**src/rtl/lsu_pkg.sv**
```systemverilog
// Shared types for the load/store unit: access-size encodings, FSM states
// and the alignment rule used by the optional misalignment check.
package lsu_pkg;

  localparam int unsigned XLEN = 32;

  localparam logic [1:0] SZ_B = 2'b00;
  localparam logic [1:0] SZ_H = 2'b01;
  localparam logic [1:0] SZ_W = 2'b10;

  typedef enum logic [1:0] {
    S_IDLE   = 2'd0,
    S_REQ    = 2'd1,
    S_WAIT_R = 2'd2,
    S_RESP   = 2'd3
  } lsu_state_e;

  // Halves need an even address, words (and the reserved size) a word address.
  function automatic logic is_misaligned(input logic [1:0] size, input logic [1:0] addr_lo);
    case (size)
      SZ_B:    return 1'b0;
      SZ_H:    return addr_lo[0];
      default: return (addr_lo != 2'b00);
    endcase
  endfunction

endpackage

```
**src/rtl/lsu_align.sv**
```systemverilog
// Byte-lane steering: store strobes and replication, load shift and extend.
// Size 2'b11 falls through to word handling.
module lsu_align
  import lsu_pkg::*;
(
  input  logic [1:0]      size_i,
  input  logic [1:0]      addr_lo_i,
  input  logic            unsigned_i,
  input  logic [XLEN-1:0] wdata_i,
  input  logic [XLEN-1:0] rdata_i,
  output logic [3:0]      wstrb_o,
  output logic [XLEN-1:0] wdata_o,
  output logic [XLEN-1:0] rdata_o
);

  logic [15:0] sh;

  // Lane selection by access size and the low address bits.
  always_comb begin
    wstrb_o = 4'b1111;
    wdata_o = wdata_i;
    rdata_o = rdata_i;
    sh      = '0;
    case (size_i)
      SZ_B: begin
        wstrb_o = 4'b0001 << addr_lo_i;
        wdata_o = {4{wdata_i[7:0]}};
        sh      = 16'(rdata_i >> {addr_lo_i, 3'b000});
        rdata_o = {{24{~unsigned_i & sh[7]}}, sh[7:0]};
      end
      SZ_H: begin
        wstrb_o = 4'b0011 << {addr_lo_i[1], 1'b0};
        wdata_o = {2{wdata_i[15:0]}};
        sh      = 16'(rdata_i >> {addr_lo_i[1], 4'b0000});
        rdata_o = {{16{~unsigned_i & sh[15]}}, sh};
      end
      default: ;
    endcase
  end

endmodule

```
**src/rtl/load_store_unit.sv**
```systemverilog
// Single-outstanding load/store unit between execute, memory and writeback.
// Optional: define LSU_MISALIGN_CHECK_EN to add misalign_err and reject
// misaligned halves/words without touching memory.
module load_store_unit
  import lsu_pkg::*;
#(
  parameter int unsigned DATA_LEN = 32
) (
  input  logic                clk,
  input  logic                rst,
  input  logic                req_valid,
  output logic                req_ready,
  input  logic [DATA_LEN-1:0] req_addr,
  input  logic [DATA_LEN-1:0] req_wdata,
  input  logic                req_wen,
  input  logic [1:0]          req_size,
  input  logic                req_unsigned,
  input  logic [4:0]          req_rd,
  output logic                mem_valid,
  input  logic                mem_ready,
  output logic [DATA_LEN-1:0] mem_addr,
  output logic                mem_wen,
  output logic [DATA_LEN-1:0] mem_wdata,
  output logic [3:0]          mem_wstrb,
  input  logic                mem_rvalid,
  input  logic [DATA_LEN-1:0] mem_rdata,
  output logic                wb_valid,
  input  logic                wb_ready,
  output logic                wb_dest_wen,
  output logic [4:0]          wb_rd,
  output logic [DATA_LEN-1:0] wb_data
`ifdef LSU_MISALIGN_CHECK_EN
  ,
  output logic                misalign_err
`endif
);

  lsu_state_e          state_q, state_d;
  logic [DATA_LEN-1:0] addr_q;
  logic                wen_q;
  logic [1:0]          size_q;
  logic                unsigned_q;
  logic [4:0]          rd_q;
  logic [DATA_LEN-1:0] mem_wdata_q;
  logic [3:0]          mem_wstrb_q;
  logic [DATA_LEN-1:0] wb_data_q;
  logic                dest_wen_q;
  logic                req_ready_q, mem_valid_q, wb_valid_q;
  logic                accept, capture, misalign;
  logic [1:0]          al_size, al_addr_lo;
  logic [3:0]          al_wstrb;
  logic [DATA_LEN-1:0] al_wdata, al_rdata;

  // The aligner sees the incoming request in IDLE and the latched one after.
  assign al_size    = (state_q == S_IDLE) ? req_size      : size_q;
  assign al_addr_lo = (state_q == S_IDLE) ? req_addr[1:0] : addr_q[1:0];

  lsu_align u_align (
    .size_i    (al_size),
    .addr_lo_i (al_addr_lo),
    .unsigned_i(unsigned_q),
    .wdata_i   (req_wdata),
    .rdata_i   (mem_rdata),
    .wstrb_o   (al_wstrb),
    .wdata_o   (al_wdata),
    .rdata_o   (al_rdata)
  );

`ifdef LSU_MISALIGN_CHECK_EN
  assign misalign = is_misaligned(req_size, req_addr[1:0]);
`else
  assign misalign = 1'b0;
`endif

  // Next-state logic; rvalid only matters in WAIT_R.
  always_comb begin
    state_d = state_q;
    accept  = 1'b0;
    capture = 1'b0;
    case (state_q)
      S_IDLE: if (req_valid) begin
        accept  = 1'b1;
        state_d = misalign ? S_RESP : S_REQ;
      end
      S_REQ:    if (mem_ready) state_d = wen_q ? S_RESP : S_WAIT_R;
      S_WAIT_R: if (mem_rvalid) begin
        capture = 1'b1;
        state_d = S_RESP;
      end
      S_RESP:   if (wb_ready) state_d = S_IDLE;
      default:  state_d = S_IDLE;
    endcase
  end

  // State, handshake flags and latched transaction fields.
  always_ff @(posedge clk or posedge rst) begin
    if (rst) begin
      state_q     <= S_IDLE;
      req_ready_q <= 1'b1;
      mem_valid_q <= 1'b0;
      wb_valid_q  <= 1'b0;
      addr_q      <= '0;
      wen_q       <= 1'b0;
      size_q      <= 2'b00;
      unsigned_q  <= 1'b0;
      rd_q        <= 5'd0;
      mem_wdata_q <= '0;
      mem_wstrb_q <= 4'b0000;
      wb_data_q   <= '0;
      dest_wen_q  <= 1'b0;
    end else begin
      state_q     <= state_d;
      req_ready_q <= (state_d == S_IDLE);
      mem_valid_q <= (state_d == S_REQ);
      wb_valid_q  <= (state_d == S_RESP);
      if (accept) begin
        addr_q      <= req_addr;
        wen_q       <= req_wen;
        size_q      <= req_size;
        unsigned_q  <= req_unsigned;
        rd_q        <= req_rd;
        mem_wdata_q <= req_wen ? al_wdata : '0;
        mem_wstrb_q <= req_wen ? al_wstrb : 4'b0000;
        wb_data_q   <= '0;
        dest_wen_q  <= ~req_wen & ~misalign;
      end
      if (capture) wb_data_q <= al_rdata;
    end
  end

`ifdef LSU_MISALIGN_CHECK_EN
  logic err_q;

  // Error flag lives for exactly the RESP of a rejected access.
  always_ff @(posedge clk or posedge rst) begin
    if (rst)                   err_q <= 1'b0;
    else if (accept)           err_q <= misalign;
    else if (state_d == S_IDLE) err_q <= 1'b0;
  end

  assign misalign_err = err_q;
`endif

  assign req_ready   = req_ready_q;
  assign mem_valid   = mem_valid_q;
  assign mem_addr    = {addr_q[DATA_LEN-1:2], 2'b00};
  assign mem_wen     = wen_q;
  assign mem_wdata   = mem_wdata_q;
  assign mem_wstrb   = mem_wstrb_q;
  assign wb_valid    = wb_valid_q;
  assign wb_dest_wen = dest_wen_q;
  assign wb_rd       = rd_q;
  assign wb_data     = wb_data_q;

endmodule

```
**config.mk**
```make
export PLATFORM = ihp-sg13g2
export DESIGN_NAME = load_store_unit
export DESIGN_NICKNAME = d
export VERILOG_FILES = /design/src/rtl/lsu_pkg.sv /design/src/rtl/lsu_align.sv /design/src/rtl/load_store_unit.sv
export SDC_FILE = /design/constraint.sdc
export NUM_CORES = 1
export LEC_CHECK = 0
export ABC_AREA = 1
export BUFFER_PORTS_ARGS = -buffer_cell sg13g2_buf_2
export CORE_UTILIZATION = 46
export DETAILED_ROUTE_END_ITERATION = 7
export PLACE_DENSITY = 0.78
export SYNTH_ARGS = -nofsm -noshare
export SYNTH_HDL_FRONTEND = slang
export SYNTH_SLANG_ARGS = --single-unit
```
**constraint.sdc**
```tcl
create_clock -name clk -period 2.3 [get_ports clk]
set_clock_uncertainty 0.2 [all_clocks]
set_input_delay 0.115 -clock clk [delete_from_list [all_inputs] [get_ports clk]]
set_output_delay 0.115 -clock clk [all_outputs]
set_load 0.05 [all_outputs]
```
==> flow_summary_export.csv, run 1 <==
group,metric,value,unit
run_status,run_status,"finished with violations",
run_status,failed_checks,"max-fanout violations",
floorplan,core-area,0.02215,mm^2
critical_path,r2r_slack,150,ps
drt,viasPerCell,5.810,
power_and_ir_drop,internal_power,7678,uW
timing,final-setup-viol-count,0,
floorplan,die_x,185.9,um
logic_synthesis,synth_comb_area_leader,"simple AND/OR/NAND/NOR gates",
flow_run,drv_cap,0,
clocking,htreeDepth,5,
clocking,cts_buffers,49,
placement,portBuffers,218,
timing,slew_headroom,0.8458,
clocking,worst_skew_pair.late_latency,360,ps
power_and_ir_drop,sw_frac_of_total,0.3477,
logic_synthesis,synth_seq_cells,115,
drt,drt-initial-drc-count,481,
critical_path,crit_top_cell,"nand2_2",
logic_synthesis,synth_compound_area_frac,0.1006,
clocking,cts_tree,"built",
drt,dr_wl_metal3,12410,um
min_path,whs_path_depth,2,
timing,hold_viol_final,0,
drt,wl_metal2,16020,um
power_and_ir_drop,combPwrFrac,0.402,
power_and_ir_drop,total_leakage_power,0.5504,uW
logic_synthesis,avgSynthCellArea,16.14,um^2
logic_synthesis,synthMuxAreaShare,0.06062,
clocking,clock_sinks,115,
power_and_ir_drop,clockPowerShare,0.245,
drt,drtPass1Iterations,5,
floorplan,start_util,0.4730,
power_and_ir_drop,power.density,730.0,mW/mm^2
timing,hold_slack,89.12,ps
critical_path,path_buf_inv,3,
logic_synthesis,syn_inst,649,
critical_path,crit_path_cell_trace,"nor2_2 -> buf_1 -> nand2_1 -> nand2_2 -> nand2_1 -> nor2_1 -> buf_1 -> a22oi_1 -> dlygate4sd3_1 -> nand2_2 -> nand2_2 -> o21ai_1",
drt,dr_wl_metal4,2746,um
floorplan,die_y,185.9,um
drt,dr.max_layer_used,"Metal5",
placement,placed_area,0.01228,mm^2
timing,period_needed,2145,ps
critical_path,start_kind,"flip-flop",
min_path,hp-start,"mem_wdata[26]$_DFFE_PP0P_",
global_routing,overflow,0,
timing,worst_pin_slew,386.6,ps
min_path,hold_class,"reg -> reg",
critical_path,rr_endpoint,"wb_data[8]$_DFFE_PP0P_",
min_path,hold_end,"mem_wdata[26]$_DFFE_PP0P_",
critical_path,cp_slowest_stage_delay,410,ps
critical_path,end_kind,"flip-flop",
timing,max_freq,0.4662,GHz
global_routing,grt_use_total,0.1197,
global_routing,grt_max_degree,17,
cells_and_area,areaGrowthSynthToFinish,53.93,%
critical_path,cpMaxStageDelayCell,"dlygate4sd3_1",
clocking,cts.path.max_buffers,3,
cells_and_area,final_area,0.01613,mm^2
drt,wl_per_cell,29.24,um
floorplan,die-area,0.03456,mm^2
timing,drv_fanout,1,
critical_path,cp.arrival,2170,ps
placement,gp_congestion,0.5387,
logic_synthesis,netlist_area,0.01048,mm^2
critical_path,critical_path_required,2320,ps
power_and_ir_drop,switching_power,4094,uW
critical_path,cp_top_family,"buffers and inverters",
logic_synthesis,yosysSeqAreaShare,0.5378,
drt,drt-total-wl,31200,um
cells_and_area,final_net_count,1167,
global_routing,first_global_vias,6362,
logic_synthesis,yosysWarnings,1,
drt,drc,0,
placement,pre_cts_ws,333.5,ps
drt,ant_nets,0,
global_routing,antenna_found_initial,0,
timing,fin_ws,154.9,ps
critical_path,worst_r2r_path_depth,12,
logic_synthesis,ys_types,26,
floorplan,tap_cells,0,
timing,report.final.slew_viol_count,0,
floorplan,row_count,39,
power_and_ir_drop,ir_drop,0.02677,V
logic_synthesis,synthSimpleGateAreaFrac,0.2042,
cells_and_area,drive_above_1_share,0.3027,
cells_and_area,diodes,0,
critical_path,path_class,"reg -> reg",
drt,via_count,6199,
clocking,clock-root-buffer,"buf_8",
timing,timing.final.crit_share,0.9327,
power_and_ir_drop,pwr-share-seq,0.353,
placement,hpwlAfterDp,19840,um
global_routing,grt_pass1_wl,46320,um
critical_path,cp_max_fo,8,
logic_synthesis,synth_xor_area_frac,0,
clocking,cts.reportedPaths.clkPinSlew,20,ps
critical_path,reg2reg_from,"state_q[0]$_DFF_PP0_",
floorplan,ios,221,
-- kinds of logic after synthesis --
group,count (synthesis)
flops,115
compound gates,106
other cells,1
buf+inv,131
simple gates,261
mux,35
-- how the worst max path moves through the flow --
stage                               startpoint                      end  slack [ps]  cells past startpoint
after floorplan                            rst    addr_q[0]$_DFFE_PP0P_         770                      1
after global placement    state_q[1]$_DFF_PP0_  wb_data[27]$_DFFE_PP0P_         400                     11
after detailed placement  state_q[1]$_DFF_PP0_  wb_data[27]$_DFFE_PP0P_         330                     11
after CTS                 state_q[0]$_DFF_PP0_   wb_data[6]$_DFFE_PP0P_         120                     11
after global routing      state_q[0]$_DFF_PP0_   wb_data[6]$_DFFE_PP0P_         -10                     12
final                     state_q[0]$_DFF_PP0_   wb_data[8]$_DFFE_PP0P_         150                     12
-- area by class of cell --
cell class	instances	area [um^2]
tie cells	2	14.52
clock buffers	49	1504
fillers	895	6022
clock inverters	13	70.76
inverters	66	372.0
flip-flops and latches	115	5634
multi-input cells	402	3832
repair buffers	420	4699
-- synth_stat cells --
cell / count / area (um^2)
inv_4: 1 / 10.89
a21o_1: 9 / 114.3
nor2b_1: 3 / 27.22
nand2_2: 42 / 457.2
inv_2: 3 / 21.77
buf_8: 1 / 23.59
nand3_1: 28 / 254.0
o21ai_1: 66 / 598.8
nor2_2: 4 / 43.55
a22oi_1: 9 / 97.64
tielo: 1 / 7.258
nand2b_1: 1 / 9.072
nor3_1: 2 / 18.14
nand2_1: 160 / 1161
buf_16: 2 / 90.72
dfrbpq_1: 115 / 5634
a21oi_1: 14 / 127.0
buf_2: 4 / 36.29
nand3b_1: 1 / 12.70
nor2b_2: 2 / 25.40
nor2_1: 18 / 130.6
inv_1: 62 / 337.5
mux2_1: 35 / 635.0
a221oi_1: 8 / 116.1
buf_4: 9 / 130.6
buf_1: 49 / 355.6
-- power groups by stage --
| stage | combinational [uW] | sequential [uW] | clock, uW |
|---|---|---|---|
| 2_1_floorplan | 2300 | 4860 | 0 |
| 3_3_place_gp | 3990 | 4130 | 0 |
| 3_5_place_dp | 4010 | 4150 | 0 |
| 4_1_cts | 4570 | 4140 | 2900 |
| 5_1_grt | 5050 | 4210 | 3010 |
| 6_report | 4740 | 4150 | 2880 |
-- cell usage in the layout (no fill, tap or decap) --
master / synthesis / routed
inv_1: 62 / 74
buf_1: 49 / 62
nand3b_1: 1 / 1
nand2_2: 42 / 43
tielo: 1 / 2
mux2_1: 35 / 35
dlygate4sd3_1: 0 / 138
buf_2: 4 / 220
nor2b_1: 3 / 3
inv_2: 3 / 4
nor2_1: 18 / 18
a221oi_1: 8 / 8
nor2_2: 4 / 4
a22oi_1: 9 / 9
nand2b_1: 1 / 1
buf_16: 2 / 16
inv_4: 1 / 1
dfrbpq_1: 115 / 115
nand3_1: 28 / 28
nor3_1: 2 / 2
buf_8: 1 / 33
nand2_1: 160 / 159
o21ai_1: 66 / 66
nor2b_2: 2 / 2
a21oi_1: 14 / 14
a21o_1: 9 / 9
-- worst register-to-register path, delay by kind of cell (launching register included) --
kind / cells / stage delay (ps)
and+or+nand+nor: 7 / 620
DFF: 1 / 200
AOI/OAI and AO/OA: 2 / 170
buffers and inverters: 3 / 810
-- layer usage --
metal | track usage | vias to the layer above
Metal5 | 0 | -
Metal3 | 0.1691 | 318
Metal1 | - | 2977
Metal2 | 0.3054 | 2902
Metal4 | 0.02090 | 2
-- registers in the layout (all words and copies together), names as in the netlist --
name	count
wb_dest_wen	1
mem_valid	1
unsigned_q	1
wb_rd	5
addr_q	32
mem_wstrb	4
wb_valid	1
req_ready	1
mem_wen	1
size_q	2
state_q	2
mem_wdata	32
wb_data	32
-- timing repair --
item	4_1_cts	5_1_grt
setup endpoints to repair	0	15
hold buffers	138	0
hold endpoints to repair	113	0
resized for setup	0	2
setup buffers	0	2
-- stage by stage --
stage | TNS (ps) | total power [uW] | util | std cells
2_1_floorplan | 0 | 7164 | - | 650
3_3_place_gp | 0 | 8112 | 0.5543 | 865
3_5_place_dp | 0 | 8158 | 0.5543 | 865
4_1_cts | 0 | 11600 | 0.7271 | 1065
5_1_grt | -11.38 | 12260 | 0.7281 | 1067
6_report | 0 | 11770 | 0.7281 | 1067
(Power assumes the default switching activity.)
==> inputs of run 2 (changes only) <==
- CTS_BUF_LIST: default -> sg13g2_buf_16
- SKIP_CTS_REPAIR_TIMING: default -> 1
==> run 2 against run 1 <==
Sequential share of layout area decreased by 0.78 points. The flow still finishes with violations (max-fanout violations). Count of clock-buffer cells in the layout stayed put. Critical path type unchanged. First-iteration DRC count is 21% higher. Via count decreased by 0.82%.
==> flow_summary_export.csv, run 2 (same netlist as run 1, synthesis figures left out) <==
group,metric,value,unit
run_status,run_status,"finished with violations",
run_status,failed_checks,"max-fanout violations",
cells_and_area,seqCellArea,0.005634,mm^2
min_path,hold_class,"in -> reg",
power_and_ir_drop,power.density,769.2,mW/mm^2
power_and_ir_drop,sw_frac_of_total,0.3354,
global_routing,grt_use_total,0.09785,
cells_and_area,layout_commonest_cell,"buf_2",
floorplan,start_util,0.4730,
timing,hold_viol_final,0,
placement,gp_congestion,0.5387,
critical_path,path_class,"reg -> reg",
drt,viasPerCell,5.883,
critical_path,critical_path_required,2250,ps
critical_path,end_kind,"flip-flop",
timing,max_freq,0.4457,GHz
timing,final-setup-viol-count,0,
floorplan,die_y,185.9,um
drt,drtPass1Iterations,5,
timing,fin_tns_setup,0,ps
clocking,worst_skew_pair.late_latency,280,ps
floorplan,row_count,39,
clocking,cts.reportedPaths.clkPinSlew,20,ps
critical_path,cp_slowest_stage_delay,430,ps
cells_and_area,multiInputGateArea,0.003828,mm^2
timing,worst_pin_slew,383.2,ps
floorplan,tap_cells,0,
cells_and_area,areaGrowthSynthToFinish,57.46,%
drt,drt-initial-drc-count,584,
critical_path,crit_path_cell_trace,"nor2_2 -> buf_1 -> nand2_1 -> o21ai_1 -> nand2_1 -> buf_1 -> buf_1 -> nor2_1 -> a221oi_1 -> o21ai_1 -> dlygate4sd3_1",
power_and_ir_drop,combPwrFrac,0.350,
drt,wl_per_cell,30.24,um
cells_and_area,final_net_count,1145,
timing,slew_headroom,0.8472,
timing,report.final.slew_viol_count,0,
critical_path,cpMaxStageDelayCell,"dlygate4sd3_1",
cells_and_area,diodes,0,
global_routing,grt_pass1_wl,38130,um
power_and_ir_drop,ir_drop,0.01340,V
timing,period_needed,2244,ps
clocking,cts_buffers,49,
floorplan,die_x,185.9,um
clocking,cts.path.max_buffers,3,
drt,ant_nets,0,
clocking,clock_sinks,115,
critical_path,start_kind,"flip-flop",
power_and_ir_drop,clockPowerShare,0.322,
floorplan,die-area,0.03456,mm^2
drt,drc,0,
power_and_ir_drop,power.total,12690,uW
cells_and_area,num-fill-cells,860,
placement,hpwlAfterDp,19840,um
cells_and_area,final_cell_mix,"buf_2 (218), nand2_1 (160), dlygate4sd3_1 (118), dfrbpq_1 (115), inv_1 (74)",
flow_run,drv_cap,0,
clocking,cts_tree,"built",
global_routing,antenna_found_initial,0,
global_routing,grt_max_degree,17,
clocking,clock-root-buffer,"buf_16",
drt,drt-total-wl,31610,um
placement,portBuffers,218,
power_and_ir_drop,total_leakage_power,0.5442,uW
floorplan,core-area,0.02215,mm^2
critical_path,cp.arrival,2190,ps
timing,timing.final.crit_share,0.9755,
power_and_ir_drop,switching_power,4256,uW
floorplan,ios,221,
power_and_ir_drop,internal_power,8433,uW
global_routing,overflow,0,
global_routing,first_global_vias,5454,
timing,drv_fanout,1,
critical_path,crit_top_cell,"buf_1",
clocking,htreeDepth,5,
critical_path,cp_max_fo,8,
cells_and_area,drive_above_1_share,0.3062,
power_and_ir_drop,pwr-share-seq,0.329,
drt,via_count,6148,
==> run 2: cell types whose count changed in the layout (fill, tap and decap cells not counted) <==
cell	before	now
buf_8	33	0
dlygate4sd3_1	138	118
nand2_1	159	160
buf_16	16	49
buf_2	220	218
nand2_2	43	42
==> run 2: path summary, 6_finish.rpt <==
kind	from	end	slack (ps)	depth (start not counted)
worst max-delay path	state_q[0]$_DFF_PP0_	mem_wdata[27]$_DFFE_PP0P_	60	11
worst min-delay path	req_valid	mem_wen$_DFFE_PP0P_	9	3
worst max register to register	state_q[0]$_DFF_PP0_	mem_wdata[27]$_DFFE_PP0P_	60	11
worst min register to register	size_q[1]$_DFFE_PP0P_	size_q[1]$_DFFE_PP0P_	90	2
max in group asynchronous	rst	mem_wdata[20]$_DFFE_PP0P_	900	6
min in group asynchronous	rst	addr_q[30]$_DFFE_PP0P_	270	3
==> run 2: stage by stage <==
| step | setup WS [ps] | hold slack (ps) | instance area (um^2) | util | instances |
|---|---|---|---|---|---|
| finish | 56.24 | 9.487 | 16500 | 0.7448 | 1045 |
| global route | -111.0 | 18.67 | 16500 | 0.7448 | 1045 |
| CTS | 292.7 | -196.2 | 14570 | 0.6578 | 927 |
| detailed placement | 333.5 | 81.04 | 12280 | 0.5543 | 865 |
| global placement | 399.7 | 78.39 | 12280 | 0.5543 | 865 |
| floorplan | 769.2 | 29.14 | 10490 | - | 650 |
==> run 2: cell type report <==
type	count	share of cell area
tie cells	2	0.0008799
clock inverters	13	0.004289
clock buffers	49	0.1347
multi-input cells	402	0.2321
repair buffers	398	0.2640
inverters	66	0.02255
flip-flops and latches	115	0.3415
==> run 2: critical path: cells and delay by family, from the launching register on <==
kind / cells / cell delay (ps)
buffers and inverters: 4 / 960
DFF: 1 / 200
and+or+nand+nor: 4 / 490
AOI/OAI and AO/OA: 3 / 250
==> run 2: metal layers <==
| metal | wire [um] | vias up | global-route usage |
|---|---|---|---|
| Metal3 | 12380 | 345 | 0.1523 |
| Metal5 | 29 | - | 0 |
| Metal1 | - | 2934 | - |
| Metal4 | 2890 | 6 | 0.001947 |
| Metal2 | 16300 | 2863 | 0.2469 |
==> run 2: power by group through the flow <==
stage | registers [uW] | logic (uW) | clock network, uW
6_report | 4170 | 4430 | 4080
5_1_grt | 4230 | 4730 | 4210
4_1_cts | 4150 | 4060 | 4090
3_5_place_dp | 4150 | 4010 | 0
3_3_place_gp | 4130 | 3990 | 0
2_1_floorplan | 4860 | 2300 | 0
==> inputs of run 3 (changes only) <==
- CORE_UTILIZATION: 46 -> 51
- PLACE_DENSITY: 0.78 -> 0.9
- clock period: 2.3 -> 2.5 ns (I/O delays scaled with it)
==> run 3 against run 2 <==
The flow finishes with violations (negative hold slack, max-fanout violations, negative setup slack). Fmax decreased by 13%. Sequential power decreased by 7.7%. Sequential share of layout area decreased by 0.34 points. Combinational power about the same. Non-clock buffer count increased by 9. Setup slack got worse by 140 ps. First-iteration DRC count increased by 11%. Power decreased by 4.5%. Clock power decreased by 5.6%.
==> flow_summary_export.csv, run 3 (same netlist as run 1, synthesis figures left out) <==
group,metric,value,unit
run_status,run_status,"finished with violations",
run_status,failed_checks,"negative hold slack, max-fanout violations, negative setup slack",
drt,drtPass1Iterations,5,
critical_path,start_kind,"flip-flop",
clocking,htreeDepth,5,
timing,hold_slack,-0.04113,ps
power_and_ir_drop,total_leakage_power,0.4235,uW
timing,drv_fanout,1,
timing,fin_tns_setup,-100.9,ps
global_routing,first_global_vias,5427,
timing,worst_pin_slew,469.4,ps
clocking,clock-root-buffer,"buf_16",
critical_path,critical_path_required,2450,ps
timing,final-setup-viol-count,2,
cells_and_area,diodes,0,
cells_and_area,final_area,0.01666,mm^2
drt,drt-initial-drc-count,647,
global_routing,grt_use_total,0.1095,
floorplan,core-area,0.02001,mm^2
clocking,cts.reportedPaths.clkPinSlew,20,ps
placement,gp_congestion,0.5464,
critical_path,crit_top_cell,"nand2_1",
cells_and_area,fin_cells,1054,
timing,report.final.slew_viol_count,0,
floorplan,die-area,0.03180,mm^2
global_routing,overflow,0,
cells_and_area,final_net_count,1154,
floorplan,tap_cells,0,
critical_path,end_kind,"flip-flop",
power_and_ir_drop,power.density,727.0,mW/mm^2
min_path,hold_class,"in -> reg",
floorplan,start_util,0.5237,
cells_and_area,areaGrowthSynthToFinish,59.06,%
clocking,cts_tree,"built",
floorplan,die_x,178.3,um
timing,hold_viol_final,1,
critical_path,startpoint,"state_q[1]$_DFF_PP0_",
critical_path,crit_path_cell_trace,"nor2_2 -> buf_1 -> nand2_1 -> o21ai_1 -> nand2_1 -> o21ai_1 -> nand2_1 -> nand3_1 -> dlygate4sd3_1 -> nand2_1 -> o21ai_1",
timing,slew_headroom,0.8128,
clocking,worst_skew_pair.late_latency,280,ps
drt,drt-total-wl,36490,um
cells_and_area,layout_commonest_cell,"buf_2",
min_path,hp-start,"mem_rdata[10]",
clocking,clock_sinks,115,
drt,ant_nets,0,
critical_path,path_class,"reg -> reg",
placement,hpwlAfterDp,19630,um
global_routing,grt_pass1_wl,39070,um
timing,fin_ws,-87.62,ps
placement,placed_area,0.01226,mm^2
power_and_ir_drop,ir_drop,0.03343,V
timing,max_freq,0.3865,GHz
drt,viasPerCell,6.351,
critical_path,cp_slowest_stage_delay,470,ps
global_routing,antenna_found_initial,0,
critical_path,cpMaxStageDelayCell,"o21ai_1",
global_routing,grt_max_degree,17,
timing,timing.final.crit_share,1.035,
timing,period_needed,2588,ps
floorplan,row_count,37,
critical_path,cp.arrival,2540,ps
floorplan,die_y,178.3,um
floorplan,ios,221,
drt,drc,0,
placement,portBuffers,218,
drt,wl_per_cell,34.62,um
placement,dp_cells,863,
critical_path,cp_max_fo,8,
cells_and_area,final_cell_mix,"buf_2 (219), nand2_1 (160), dlygate4sd3_1 (129), dfrbpq_1 (115), inv_1 (74)",
critical_path,reg2reg_from,"state_q[1]$_DFF_PP0_",
clocking,cts.path.max_buffers,3,
clocking,cts_buffers,49,
cells_and_area,drive_above_1_share,0.3046,
drt,via_count,6694,
flow_run,drv_cap,0,
==> run 3: area by class of cell <==
class                      instances  area [um^2]
clock buffer                      49         2223
clock inverter                    13        70.76
fill                             590         3342
inverter                          66        372.0
multi-input combinational        402         3828
sequential                       115         5634
tie                                2        14.52
timing repair buffer             407         4521
==> run 3: report_power, final <==
part	internal (uW)	switching (uW)
Sequential	3560	297
Combinational	1500	2920
Clock	2850	997
Total	7900	4210
==> run 3: final timing paths <==
path,to,slack (ps),cells after the start
max,wb_data[0]$_DFFE_PP0P_,-90,11
min,wb_data[10]$_DFFE_PP0P_,-0.04,5
max reg2reg,wb_data[0]$_DFFE_PP0P_,-90,11
min reg2reg,wb_data[20]$_DFFE_PP0P_,90,2
max in group asynchronous,addr_q[20]$_DFFE_PP0P_,1060,6
min in group asynchronous,mem_valid$_DFF_PP0_,320,3
==> run 3: worst max-delay path, delay by kind of cell (launching register included) <==
kind                   cells  cell delay, ps
AO/OA/AOI/OAI              3             620
flip-flops                 1             220
buffers and inverters      2             570
AND/OR/NAND/NOR            6             850
==> run 3: metal layers <==
metal	vias to the layer above	global-route usage	routed length, um
Metal4	25	0.006670	4915
Metal1	2947	-	-
Metal2	3163	0.2799	17640
Metal3	559	0.1641	13850
Metal5	-	0	81
==> run 3: stage by stage <==
step / setup WS (ps) / util / power, uW / hold slack [ps]
after global placement: 579.5 / 0.6130 / 7426 / 79.18
after floorplan: 959.2 / - / 6591 / 39.14
after detailed placement: 507.8 / 0.6130 / 7509 / 82.71
final: -87.62 / 0.8329 / 12110 / -0.04113
after CTS: 389.3 / 0.7276 / 11360 / -182.4
after global routing: -217.4 / 0.8329 / 12490 / -4.419
